===== src/rtl/clk_switch_ctrl.sv =====
// Clock-source switch sequencer: glitch-safe PLL select change (gate, switch,
// wait for lock, ungate, reset pulse) plus power-on bring-up.
module clk_switch_ctrl #(
    parameter int unsigned GATE_CYC   = 4,
    parameter int unsigned SETTLE_CYC = 8,
    parameter int unsigned RST_CYC    = 4,
    parameter int unsigned LOCK_TO    = 255,
    parameter int unsigned DEF_SEL    = 0
) (
    input  logic       ref_clk_i,
    input  logic       rst_i,
    input  logic       req_i,
    input  logic [1:0] sel_req_i,
    input  logic [3:0] pll_lock_i,
    output logic [1:0] sel_o,
    output logic       en_o,
    output logic       arst_req_o,
    output logic       busy_o,
    output logic       done_o,
    output logic       err_o
);

    localparam int unsigned MAX_GL = (GATE_CYC > LOCK_TO) ? GATE_CYC : LOCK_TO;
    localparam int unsigned MAX_C  = (MAX_GL > RST_CYC) ? MAX_GL : RST_CYC;
    localparam int unsigned CW     = $clog2(MAX_C + 1);

    localparam logic [CW-1:0] GATE_C   = CW'(GATE_CYC);
    localparam logic [CW-1:0] SETTLE_C = CW'(SETTLE_CYC);
    localparam logic [CW-1:0] RST_C    = CW'(RST_CYC);
    localparam logic [CW-1:0] LOCK_C   = CW'(LOCK_TO);
    localparam logic [CW-1:0] ONE_C    = CW'(1);
    localparam logic [1:0]    DEF_S    = 2'(DEF_SEL);

    typedef enum logic [2:0] {
        BOOT   = 3'd0,
        IDLE   = 3'd1,
        GATE   = 3'd2,
        SETTLE = 3'd3,
        REVERT = 3'd4,
        UNGATE = 3'd5
    } state_t;

    state_t        state_q, state_d;
    logic [CW-1:0] cnt_q, cnt_d, cnt_inc;
    logic [1:0]    sel_q, sel_d;
    logic [1:0]    new_q, new_d;
    logic [1:0]    old_q, old_d;
    logic          en_q, en_d;
    logic          arst_q, arst_d;
    logic          busy_q, busy_d;
    logic          done_q, done_d;
    logic          err_q, err_d;
    logic          fail_q, fail_d;
    logic          boot_q, boot_d;

    // Saturating increment; the counter never wraps back to a small value.
    assign cnt_inc = (cnt_q == {CW{1'b1}}) ? cnt_q : cnt_q + ONE_C;

    always_comb begin
        state_d = state_q;
        cnt_d   = cnt_q;
        sel_d   = sel_q;
        new_d   = new_q;
        old_d   = old_q;
        en_d    = en_q;
        arst_d  = arst_q;
        busy_d  = busy_q;
        done_d  = 1'b0;
        err_d   = 1'b0;
        fail_d  = fail_q;
        boot_d  = boot_q;

        case (state_q)
            BOOT: begin
                if (pll_lock_i[DEF_S]) begin
                    state_d = UNGATE;
                    en_d    = 1'b1;
                    arst_d  = 1'b1;
                    busy_d  = 1'b1;
                    cnt_d   = ONE_C;
                    boot_d  = 1'b1;
                    fail_d  = 1'b0;
                end
            end
            IDLE: begin
                if (req_i) begin
                    if (sel_req_i == sel_q) begin
                        done_d = 1'b1;
                    end else if (!pll_lock_i[sel_req_i]) begin
                        err_d = 1'b1;
                    end else begin
                        state_d = GATE;
                        new_d   = sel_req_i;
                        old_d   = sel_q;
                        en_d    = 1'b0;
                        busy_d  = 1'b1;
                        cnt_d   = ONE_C;
                        fail_d  = 1'b0;
                        boot_d  = 1'b0;
                    end
                end
            end
            GATE: begin
                if (cnt_q >= GATE_C) begin
                    state_d = SETTLE;
                    sel_d   = new_q;
                    cnt_d   = ONE_C;
                end else begin
                    cnt_d = cnt_inc;
                end
            end
            SETTLE: begin
                // A lock seen at the deadline still wins over the timeout.
                if (cnt_q >= SETTLE_C && pll_lock_i[new_q]) begin
                    state_d = UNGATE;
                    en_d    = 1'b1;
                    arst_d  = 1'b1;
                    cnt_d   = ONE_C;
                end else if (cnt_q >= LOCK_C) begin
                    state_d = REVERT;
                    sel_d   = old_q;
                    fail_d  = 1'b1;
                    cnt_d   = ONE_C;
                end else begin
                    cnt_d = cnt_inc;
                end
            end
            REVERT: begin
                if (cnt_q >= SETTLE_C) begin
                    state_d = UNGATE;
                    en_d    = 1'b1;
                    arst_d  = 1'b1;
                    cnt_d   = ONE_C;
                end else begin
                    cnt_d = cnt_inc;
                end
            end
            UNGATE: begin
                if (cnt_q >= RST_C) begin
                    state_d = IDLE;
                    en_d    = 1'b1;
                    arst_d  = 1'b0;
                    busy_d  = 1'b0;
                    done_d  = !boot_q && !fail_q;
                    err_d   = !boot_q && fail_q;
                    boot_d  = 1'b0;
                end else begin
                    cnt_d = cnt_inc;
                end
            end
            default: begin
                state_d = BOOT;
            end
        endcase
    end

    always_ff @(posedge ref_clk_i) begin
        if (rst_i) begin
            state_q <= BOOT;
            cnt_q   <= '0;
            sel_q   <= DEF_S;
            new_q   <= DEF_S;
            old_q   <= DEF_S;
            en_q    <= 1'b0;
            arst_q  <= 1'b1;
            busy_q  <= 1'b1;
            done_q  <= 1'b0;
            err_q   <= 1'b0;
            fail_q  <= 1'b0;
            boot_q  <= 1'b0;
        end else begin
            state_q <= state_d;
            cnt_q   <= cnt_d;
            sel_q   <= sel_d;
            new_q   <= new_d;
            old_q   <= old_d;
            en_q    <= en_d;
            arst_q  <= arst_d;
            busy_q  <= busy_d;
            done_q  <= done_d;
            err_q   <= err_d;
            fail_q  <= fail_d;
            boot_q  <= boot_d;
        end
    end

    assign sel_o      = sel_q;
    assign en_o       = en_q;
    assign arst_req_o = arst_q;
    assign busy_o     = busy_q;
    assign done_o     = done_q;
    assign err_o      = err_q;

endmodule

===== config.mk =====
export PLATFORM = ihp-sg13g2
export DESIGN_NAME = clk_switch_ctrl
export DESIGN_NICKNAME = d
export VERILOG_FILES = /design/src/rtl/clk_switch_ctrl.sv
export SDC_FILE = /design/constraint.sdc
export NUM_CORES = 1
export LEC_CHECK = 0
export ABC_AREA = 1
export BUFFER_PORTS_ARGS = -buffer_cell sg13g2_buf_4
export CORE_MARGIN = 25
export CORE_UTILIZATION = 37
export DETAILED_ROUTE_END_ITERATION = 8
export GPL_ROUTABILITY_DRIVEN = 0
export PLACE_DENSITY_LB_ADDON = 0.15
export REMOVE_ABC_BUFFERS = 1
export SLEW_MARGIN = 20
export SYNTH_ARGS = -nofsm -noshare
export SYNTH_HDL_FRONTEND = slang
export SYNTH_SLANG_ARGS = --single-unit

===== constraint.sdc =====
create_clock -name ref_clk_i -period 2.94 [get_ports ref_clk_i]
set_clock_uncertainty 0.2 [all_clocks]
set_input_delay 0.294 -clock ref_clk_i [delete_from_list [all_inputs] [get_ports ref_clk_i]]
set_output_delay 0.294 -clock ref_clk_i [all_outputs]
set_load 0.01 [all_outputs]

* Word level (Yosys, flattened, before mapping) *
Index checks and enable logic that the tools add are counted.

word-level totals
  word-level logic and storage cells = 115
  register bits = 24
  input bits = 9
  output and inout bits = 7

cells by class
  multiplexer cells = 57
  eq/ne operators = 19
  $add $sub $neg = 1
  magnitude comparators = 5
  bitwise gates (word level) = 1
  reduce and logical (&&, ||, !) cells = 20

operators by type and width
  kind                                                                                 count
  8-bit two-way mux                                                                    10
  8-bit case mux with 6 select lines                                                   1
  3-bit two-way mux                                                                    9
  1-bit two-way mux                                                                    23
  2-bit != test, second input constant                                                 11
  3-bit case mux with 6 select lines                                                   1
  8-bit AND reduction                                                                  2
  6-bit AND reduction                                                                  2
  1-bit case mux with 3 select lines                                                   3
  8-bit by 1-bit adder with 8-bit output, second input constant                        1
  8-bit equality test, second input constant                                           1
  8-bit by 3-bit greater-or-equal comparator with 1-bit output, second input constant  1
  8-bit by 4-bit greater-or-equal comparator with 1-bit output, second input constant  1
  8-bit greater-or-equal comparator, second input constant                             1
  4-bit AND reduction                                                                  2
  7-bit AND reduction                                                                  1
  3-bit by 2-bit equality test with 1-bit output, second input constant                2
  3-bit equality test, second input constant                                           2
  2-bit by 3-bit < comparator with 1-bit output, second input constant                 2
  2-bit two-way mux                                                                    3
  3-bit nonzero test                                                                   2
  6-bit nonzero test                                                                   1
  1-bit case mux with 5 select lines                                                   1
  5-bit AND reduction                                                                  1
  other kinds (14)                                                                     19

* Logic depth before layout (Yosys ltp) *
Gate-level depths: netlist (run 1).

  depth in word-level cells = 6
  depth in mapped cells = 12

* Least setup slack after synthesis (run 1) *
Ideal clock, no wire load.

  path kind = input -> register
  start = input sel_req_i[0]
  end = register cnt_q[5]
  buffers on the path = 1
  data required time = 2617 ps
  data arrival time = 986 ps
  library setup time = 123 ps
  path slack = 1631 ps
  cell stages on the path = 11
  cell sequence = xnor2_1 -> nand2_1 -> nand2_1 -> nor2_2 -> nor2_2 -> nor2_2 -> nand2b_2 -> buf_4 -> nand2_1 -> nand2_1 -> a21oi_1

between the ends
  word-level cells in the longest chain between the ends = 4

ends and longest elaborated chain
  element                                    RTL line  source
  start: declaration                         13        input logic [1:0] sel_req_i,
  1-bit binary-select mux with 2-bit select  89        end else if (!pll_lock_i[sel_req_i]) begin
  1-bit two-way mux (not written as such)    89
  2-bit != test (no source line)             --
  6-bit AND reduction (no source line) *     --
  end signal: assignment                     173       cnt_q <= cnt_d;
  end: declaration                           44        logic [CW-1:0] cnt_q, cnt_d, cnt_inc;

Every way passes the cells marked *; elsewhere a longest branch is shown, timed or not. The select of a mux whose other input is x is not followed.
A chain may end at the register's enable or synchronous reset.

* Worst setup path after layout (run 1) *
  start = register state_q[0]
  end = register cnt_q[1]

between the ends
  word-level cells in the longest chain between the ends = 3

ends and longest elaborated chain
  element                                                                 RTL line  source
  start: declaration                                                      43        state_t state_q, state_d;
  start signal: assignment                                                172       state_q <= state_d;
  3-bit by 1-bit equality test with 1-bit output (tied with other cells)  73        case (state_q)
  6-bit nonzero test (no source line) or 2-bit != test (tied branches)    --
  6-bit AND reduction (no source line)                                    --

Several ways; a longest one is shown, not always the timed one.

==> run metrics, run 1 <==
Residual DRC 0; YS warnings 1; Place WS ~1300 ps; terminus of the critical flop-to-flop path cnt_q[1]; number of global-route vias before repair between 1,500 and 2,000; Worst setup EP type register; placed cells 270; clk buf depth 2; fmax 635 MHz; Metal3 WL post-DR approximately 2400 um; fraction of power consumed by the clock network between 10% and 20%; delay-heaviest family, CP simple AND/OR/NAND/NOR gates; IO buf count 15; WHS Path Cells 2; ys flop type dfrbpq_1; startpoint types register; status complete, no violations; area leader, netlist dfrbpq_1; via/cell ratio between 5 and 6; Syn Area/Cell roughly 13 um2; routed wl Metal4 158 um; Antenna Violating Nets Remaining 0; post-route cell area between 3000 and 4000 um2; DP HPWL ~4200 um; nets about 290; CP Class register to register; sw frac 35.0%; HP Start rst_i; type of the worst min-delay path input port to register; most frequent cells in the layout 53 x nand2_1, 29 x a21oi_1, 24 x dfrbpq_1, 24 x tiehi; CTS tree built; R2R Setup Slk approximately 1400 ps; max-fanout violation count 0; sequential power share 49.3%; reg2reg start state_q[0]; Hold Slack about 54 ps; final core occ approximately 44%; Rel. slew slack about nine tenths; Worst path slowest cell dfrbpq_1; internal power around 840 uW; Sink Count 24; net switching power roughly 450 uW; clock buffer count from CTS 5; H-tree Lvls 2; Lkg Pwr 276 nW; Logic pwr share about 40%; cts hold-fix bufs 0; fin crit period about 1600 ps; Final Hold Vio Count 0; RSZ-0062 raised after global routing no; post-synth top area share 40.5%; # Post-CTS Setup Buffers 0; maximum VDD drop 4.28 mV; Critical Path AT about 1500 ps; die height ~140 um; Tot Pwr between 1 and 1.5 mW; Max Transition Viols Final 0; sequential share of the synthesized area approximately two fifths; fin cells between 200 and 300; final worst slack around 1400 ps; period utilisation layout 53.6%; area of the core between 7000 and 8000 um2; post-synthesis cell type count 26; FP Rows 23; commonest non-fill, non-tap cell in the layout nand2_1; CTS root buffer buf_4; gr ovfl total 0; Reg2Reg Depth 12; die footprint between 15,000 and 20,000 um2; IO Count 16; MaxCap Viol Count 0; synth top area cells dfrbpq_1 41%, nand2_1 13%, a21oi_1 9.1%; Die X 139 um; initial antenna violation count 0; Crit Path Max Fanout 6; Yosys reg bits 24; WL Metal2 2630 um; Final TNS setup 0 ps; Gate Count Post-Synth between 200 and 250; mapped cell area slightly below 3000 um2; area delta synth->final 16.5%; well tap count 0; Initial Util a little under two fifths; drt wl/cell around 19 um; GRT Util Overall 3.88%; Hold Path End state_q[0]; CP bufs+invs 4; Total Wirelength about 5200 um; worst path required time between 2000 and 3000 ps; Worst path max stage delay 260 ps; ordered cell list for the critical path inv_1 -> nor2_1 -> inv_1 -> nor2_2 -> nand2_2 -> nand2_1 -> nand2b_2 -> buf_1 -> buf_1 -> nand2b_1 -> nand2_1 -> nor2_1; Setup-failing EPs final 0; first-pass iteration count of the detailed router 4; diode count 0; post_cts resized 0; largest net degree at the start of global routing 9; Clk pin slew, worst setup/hold paths about 50 ps; share of cells above drive strength 1 between 10% and 20%; Worst-Skew Late Latency approximately 190 ps; first-pass GRT wire length about 8700 um; Via Count ~1,500; DRT iter0 DRCs between 60 and 70; area post-placement about 3300 um2; Worst-Margin Slew 236 ps; Power Density between 300 and 400 nW/um2
[power groups by stage]
stage / clock network, mW / registers, mW / logic (mW)
after CTS: 0.141 / 0.640 / 0.525
after floorplan: 0 / 0.635 / 0.383
after global placement: 0 / 0.647 / 0.522
after global routing: 0.155 / 0.649 / 0.594
final: 0.135 / 0.639 / 0.523
after detailed placement: 0 / 0.646 / 0.521
[per-layer routing]
metal / part of all wire, % / up-vias / global-route usage, %
Metal4: 3.0 / 6 / 0.0943
Metal3: 47 / 27 / 6.52
Metal2: 50 / 660 / 9.22
Metal1: - / 820 / -
Metal5: 0.19 / - / 0
[worst max-delay path by stage]
stage | from | end | slack [ps] | cells past startpoint
after floorplan | sel_req_i[0] | cnt_q[1] | 1630 | 10
after global placement | sel_req_i[0] | cnt_q[3] | 1340 | 14
after detailed placement | sel_req_i[1] | cnt_q[1] | 1290 | 13
after CTS | state_q[0] | cnt_q[1] | 1350 | 12
after global routing | state_q[0] | cnt_q[1] | 1200 | 12
final | state_q[0] | cnt_q[1] | 1360 | 12
[cell usage after synthesis (2+ instances only)]
master    instances
nand2_2           9
and2_1            2
nor3_1            4
nand4_1           2
nor2_1           22
nor2_2            8
dfrbpq_1         24
nand3_1          14
xnor2_1           3
nand3b_1          3
o21ai_1          10
inv_2             6
nand2b_1          3
nand2_1          53
inv_1            22
nor2b_1           4
nor3_2            2
a21oi_1          29
[area by class of cell]
type	count	area [um2]
fillers	493	4250
multi-input cells	172	1520
flip-flops and latches	24	1180
repair buffers	21	261
inverters	29	181
tie cells	24	174
clock buffers	5	72.6
[kinds of logic after synthesis]
family,after synthesis,share of synthesized area [%]
compound gates,40,12.6
xor+xnor,4,2.00
flops,24,40.5
simple gates,128,37.7
other cells,1,0.250
buf+inv,31,7.00
[sequential cells by signal, summed over array words and instances, names as in the netlist]
| register | count |
|---|---|
| arst_req_o | 1 |
| boot_q | 1 |
| busy_o | 1 |
| cnt_q | 8 |
| done_o | 1 |
| en_o | 1 |
| err_o | 1 |
| fail_q | 1 |
| new_q | 2 |
| old_q | 2 |
| sel_o | 2 |
| state_q | 3 |
Note: power is estimated with default switching activity, not from simulation.
==> run 2: changes to the inputs <==
==> constraint.sdc (replaced) <==
create_clock -name ref_clk_i -period 1.6 [get_ports ref_clk_i]
set_clock_uncertainty 0.2 [all_clocks]
set_input_delay 0.16 -clock ref_clk_i [delete_from_list [all_inputs] [get_ports ref_clk_i]]
set_output_delay 0.16 -clock ref_clk_i [all_outputs]
set_load 0.01 [all_outputs]
==> run 2 against run 1 <==
  * Utilization rose by 1.8 points
  * Global-route usage fell by 0.057 points
  * Maximum frequency rose by 6.2%
  * Routed wire length rose by 1.4%
  * Sequential power rose by 83%
  * Critical path depth fell by 3
  * Clock power rose by 84%
  * Largest power group unchanged
  * Power rose by 88%
  * Clock-buffer cell count did not move
  * Die area did not move
==> run metrics, run 2 (synthesis gave the netlist of run 1 again) <==
Largest regs cnt_q (8), state_q (3); clock buffer count from CTS 5; commonest non-fill, non-tap cell in the layout nand2_1; Worst setup EP type register; largest net degree at the start of global routing 9; Power Density between 600 and 700 nW/um2; area post-placement roughly 3300 um2; WL Metal2 2650 um; die height about 140 um; Antenna Violating Nets Remaining 0; max-fanout violation count 0; first-pass GRT wire length roughly 8600 um; via/cell ratio about 5.4; maximum VDD drop around 3.7 mV; gr ovfl total 0; die footprint a little under 20,000 um2; Final Hold Vio Count 0; Initial Util 38.0%; Worst-Skew Late Latency 190 ps; initial antenna violation count 0; number of flip-flops in the largest register 8; RSZ-0062 raised after global routing no; IO Count 16; Crit Path Max Fanout 6; post-route cell area between 3000 and 4000 um2; type of the worst min-delay path input port to register; first-pass iteration count of the detailed router 4; area delta synth->final 21.3%; fillers roughly 470; Setup-failing EPs final 0; worst path required time 1470 ps; CP Class register to register; status complete, no violations; well tap count 0; Final TNS setup 0 ps; startpoint types register; Total Wirelength 5310 um; Metal3 WL post-DR roughly 2500 um; routed wl Metal4 around 150 um; nets 300; R2R Setup Slk around 120 ps; share of cells above drive strength 1 between 10% and 20%; Max Transition Viols Final 0; Rel. slew slack between 90% and 100%; Via Count 1,573; Critical Path AT 1350 ps; FP Rows 23; Die X 139 um; period utilisation layout between 90% and 100%; Worst-Margin Slew 202 ps; H-tree Lvls 2; area of the core roughly 7600 um2; fin crit period between 1000 and 1500 ps; diode count 0; CTS root buffer buf_4; Clk pin slew, worst setup/hold paths roughly 50 ps; Sink Count 24; most frequent cells in the layout 53 x nand2_1, 29 x a21oi_1, 24 x tiehi, 23 x dfrbpq_1; MaxCap Viol Count 0; CTS tree built; number of global-route vias before repair 1,579; IO buf count 15; Lkg Pwr between 200 and 300 nW; clk buf depth 2; GRT Util Overall approximately 3.8%; DRT iter0 DRCs 86; Reg with most FFs cnt_q; fmax between 600 and 700 MHz; drt wl/cell 18.4 um; Residual DRC 0; DP HPWL approximately 4200 um
## run 2: path summary, 6_finish.rpt
kind | start | endpoint | cells after the start
hold / removal | sel_req_i[0] | done_o | 4
hold reg to reg | old_q[0] | old_q[0] | 2
setup / recovery | state_q[0] | arst_req_o | 9
setup reg to reg | state_q[0] | arst_req_o | 9
## run 2: what timing repair did
action | 4_1_cts | 5_1_grt
setup buffers | 0 | 8
endpoints found under the setup margin | 0 | 5
hold buffers | 4 | 0
endpoints found under the hold margin | 8 | 0
gates resized for setup | 0 | 1
## run 2: area by class of cell
type | count | area, um2 | area share, %
clock buffers | 5 | 72.6 | 2.06
inverters | 29 | 181 | 5.15
multi-input cells | 172 | 1520 | 43.1
flip-flops and latches | 24 | 1180 | 33.4
tie cells | 24 | 174 | 4.95
repair buffers | 35 | 399 | 11.3
## run 2: per-layer routing
| layer | GRT usage (%) | up-vias | share of wire [%] |
|---|---|---|---|
| Metal1 | - | 848 | - |
| Metal2 | 9.08 | 699 | 50 |
| Metal4 | 0 | 0 | 2.8 |
| Metal3 | 6.50 | 26 | 47 |
| Metal5 | 0 | - | 0 |
## run 2: per-stage QoR
stage | utilization, % | instances | total power [mW] | setup slack [ps] | hold WS (ps)
floorplan | - | 249 | 1.87 | 332 | 12.7
global placement | 43.5 | 272 | 2.15 | 150 | 82.1
detailed placement | 43.5 | 272 | 2.14 | 130 | 84.4
CTS | 45.3 | 281 | 2.40 | 128 | 44.2
global route | 46.1 | 289 | 2.64 | 5.69 | 68.7
finish | 46.1 | 289 | 2.44 | 117 | 60.5
## run 2: worst max-delay path, cell delays in order, from the launching register on
cell	delay (ps)
dfrbpq_1	260
inv_1	70
nor2_1	100
inv_1	80
nor2_2	130
inv_1	110
a21oi_1	100
nand3_1	130
a21oi_1	110
o21ai_1	70
## run 2: report_power, final
group / switching (mW) / internal (mW)
Combinational: 0.606 / 0.415
Clock: 0.133 / 0.115
Sequential: 0.107 / 1.06
==> run 3: changes to the inputs <==
--- a/config.mk
+++ b/config.mk
@@ -7,7 +7,7 @@
 export LEC_CHECK = 0
 export ABC_AREA = 1
 export BUFFER_PORTS_ARGS = -buffer_cell sg13g2_buf_4
-export CORE_MARGIN = 25
+export CORE_MARGIN = 35
 export CORE_UTILIZATION = 37
 export DETAILED_ROUTE_END_ITERATION = 8
 export GPL_ROUTABILITY_DRIVEN = 0
==> constraint.sdc (replaced) <==
create_clock -name ref_clk_i -period 1.2 [get_ports ref_clk_i]
set_clock_uncertainty 0.2 [all_clocks]
set_input_delay 0.24 -clock ref_clk_i [delete_from_list [all_inputs] [get_ports ref_clk_i]]
set_output_delay 0.24 -clock ref_clk_i [all_outputs]
set_load 0.01 [all_outputs]
==> run 3 against run 2 <==
  * The run now ends with negative setup slack unresolved
  * Sequential share of layout area shrank 5.6 points
  * Hold slack got worse by 52 ps
  * Maximum frequency grew 17%
  * Worst setup slack worse by 190 ps
  * Critical path depth up 2
  * Clock power is 27% higher
  * Routed wire length rose by 14%
  * Register-to-register slack got worse by 190 ps
  * First-iteration DRC count up 5.8%
  * Sequential power grew 33%
  * Non-clock buffer count up 66
  * Cell count up 23%
  * Largest cell class unchanged
  * Largest power group is now combinational logic
==> run metrics, run 3 (synthesis gave the netlist of run 1 again) <==
Final TNS setup -684 ps; share of cells above drive strength 1 roughly 34%; Place WS -200 ps; CP bufs+invs 1; Worst-Skew Late Latency ~190 ps; Clk pin slew, worst setup/hold paths 40 ps; ordered cell list for the critical path nor2_2 -> nand2_2 -> nor2b_2 -> nand2_2 -> nand2_2 -> nand2_1 -> nand2b_2 -> buf_8 -> nor2_1 -> nor2_1 -> nor2_1; R2R Setup Slk -70 ps; Worst setup EP type register; number of flip-flops in the largest register 8; Worst-Margin Slew between 100 and 150 ps; number of global-route vias before repair approximately 1,800; diode count 0; fmax 788 MHz; RSZ-0062 raised after global routing yes; clk buf depth 2; Antenna Violating Nets Remaining 0; Worst path slowest cell dfrbpq_2; fin cells roughly 360; die height between 150 and 200 um; WHS Path Cells 2; Sink Count 24; Rel. slew slack between 90% and 100%; delay-heaviest family, CP simple AND/OR/NAND/NOR gates; area delta synth->final 48.0%; gr ovfl total 0; IO Count 16; Setup-failing EPs final 16; terminus of the critical flop-to-flop path cnt_q[7]; HP Start rst_i; CTS tree built; IO buf count 15; largest net degree at the start of global routing 9; period utilisation layout 106%; WL Metal2 3210 um; first-pass GRT wire length 9770 um; Final Hold Vio Count 0; MaxCap Viol Count 0; startpoint types register; final worst slack -68.3 ps; die footprint between 20,000 and 30,000 um2; Lkg Pwr ~210 nW; Critical Path AT between 1000 and 1500 ps; Reg with most FFs cnt_q; fillers 424; Power Density 901 nW/um2; Via Count about 1,700; Crit Path Max Fanout 6; clock buffer count from CTS 5; failing checks negative setup slack; Max Transition Viols Final 0; commonest non-fill, non-tap cell in the layout buf_1; fin crit period around 1300 ps; CTS root buffer buf_4; nets 366; type of the worst min-delay path input port to register; most frequent cells in the layout 71 x buf_1, 34 x nand2_1, 28 x nand2_2, 24 x tiehi, 21 x buf_4; well tap count 0; CP Class register to register; DRT iter0 DRCs 91; worst path required time ~1100 ps; drt wl/cell 17.1 um; H-tree Lvls 2; routed wl Metal4 112 um; Total Wirelength ~6000 um; initial antenna violation count 0; maximum VDD drop a little over 9 mV; Initial Util approximately 40%; status complete, but fails checks; Metal3 WL post-DR approximately 2700 um; FP Rows 22; placed cells around 340; GRT Util Overall between 3 and 4%; Hold Path End boot_q; Largest regs cnt_q (8), state_q (3); Residual DRC 0; first-pass iteration count of the detailed router 4; Reg2Reg Depth 11; reg2reg start cnt_q[4]; DP HPWL about 4900 um; Worst path max stage delay 190 ps; max-fanout violation count 0; area of the core approximately 7300 um2; Die X roughly 160 um; via/cell ratio about 5
==> run 3: layer usage <==
metal | vias to the layer above | track usage (%) | part of all wire [%]
Metal2 | 723 | 7.41 | 53
Metal5 | - | 0 | 0
Metal1 | 983 | - | -
Metal3 | 18 | 5.78 | 45
Metal4 | 0 | 0 | 1.8
==> run 3: cell type report <==
class                      count  area, um2  area share (%)
sequential                    24       1200            27.9
multi-input combinational    172       1710            39.7
clock buffer                   5       72.6            1.69
timing repair buffer         101        954            22.2
tie                           24        174            4.05
inverter                      29        191            4.43
==> run 3: report_power, final <==
part           switching, mW  internal, mW  total, mW
sequential             0.114          1.45       1.56
clock                  0.163         0.154      0.316
combinational           1.08         0.920       2.00
total                   1.35          2.52       3.87
==> run 3: repair_timing <==
item	CTS	global route
pin swaps	31	28
setup buffers	14	4
endpoints found under the setup margin	23	24
hold buffers	1	0
resized for setup	36	32
hold endpoints to repair	1	0
==> run 3: stage by stage <==
stage          power, mW  hold WS (ps)  instance area, um2  util [%]
2_1_floorplan       2.49          67.3                3050         -
3_3_place_gp        3.16          82.0                3830      52.1
3_5_place_dp        3.17          84.3                3830      52.1
4_1_cts             3.70          3.38                4140      56.3
5_1_grt             4.15          2.28                4300      58.5
6_report            3.87          8.72                4300      58.5
==> run 3: worst max-delay path by stage <==
stage | startpoint | end | slack, ps | depth (start not counted)
after floorplan | cnt_q[2] | state_q[2] | -70 | 9
after global placement | sel_req_i[0] | cnt_q[7] | -180 | 13
after detailed placement | sel_req_i[0] | cnt_q[7] | -200 | 13
after CTS | state_q[0] | arst_req_o | -80 | 9
after global routing | sel_o[1] | fail_q | -150 | 10
final | cnt_q[4] | cnt_q[7] | -70 | 11
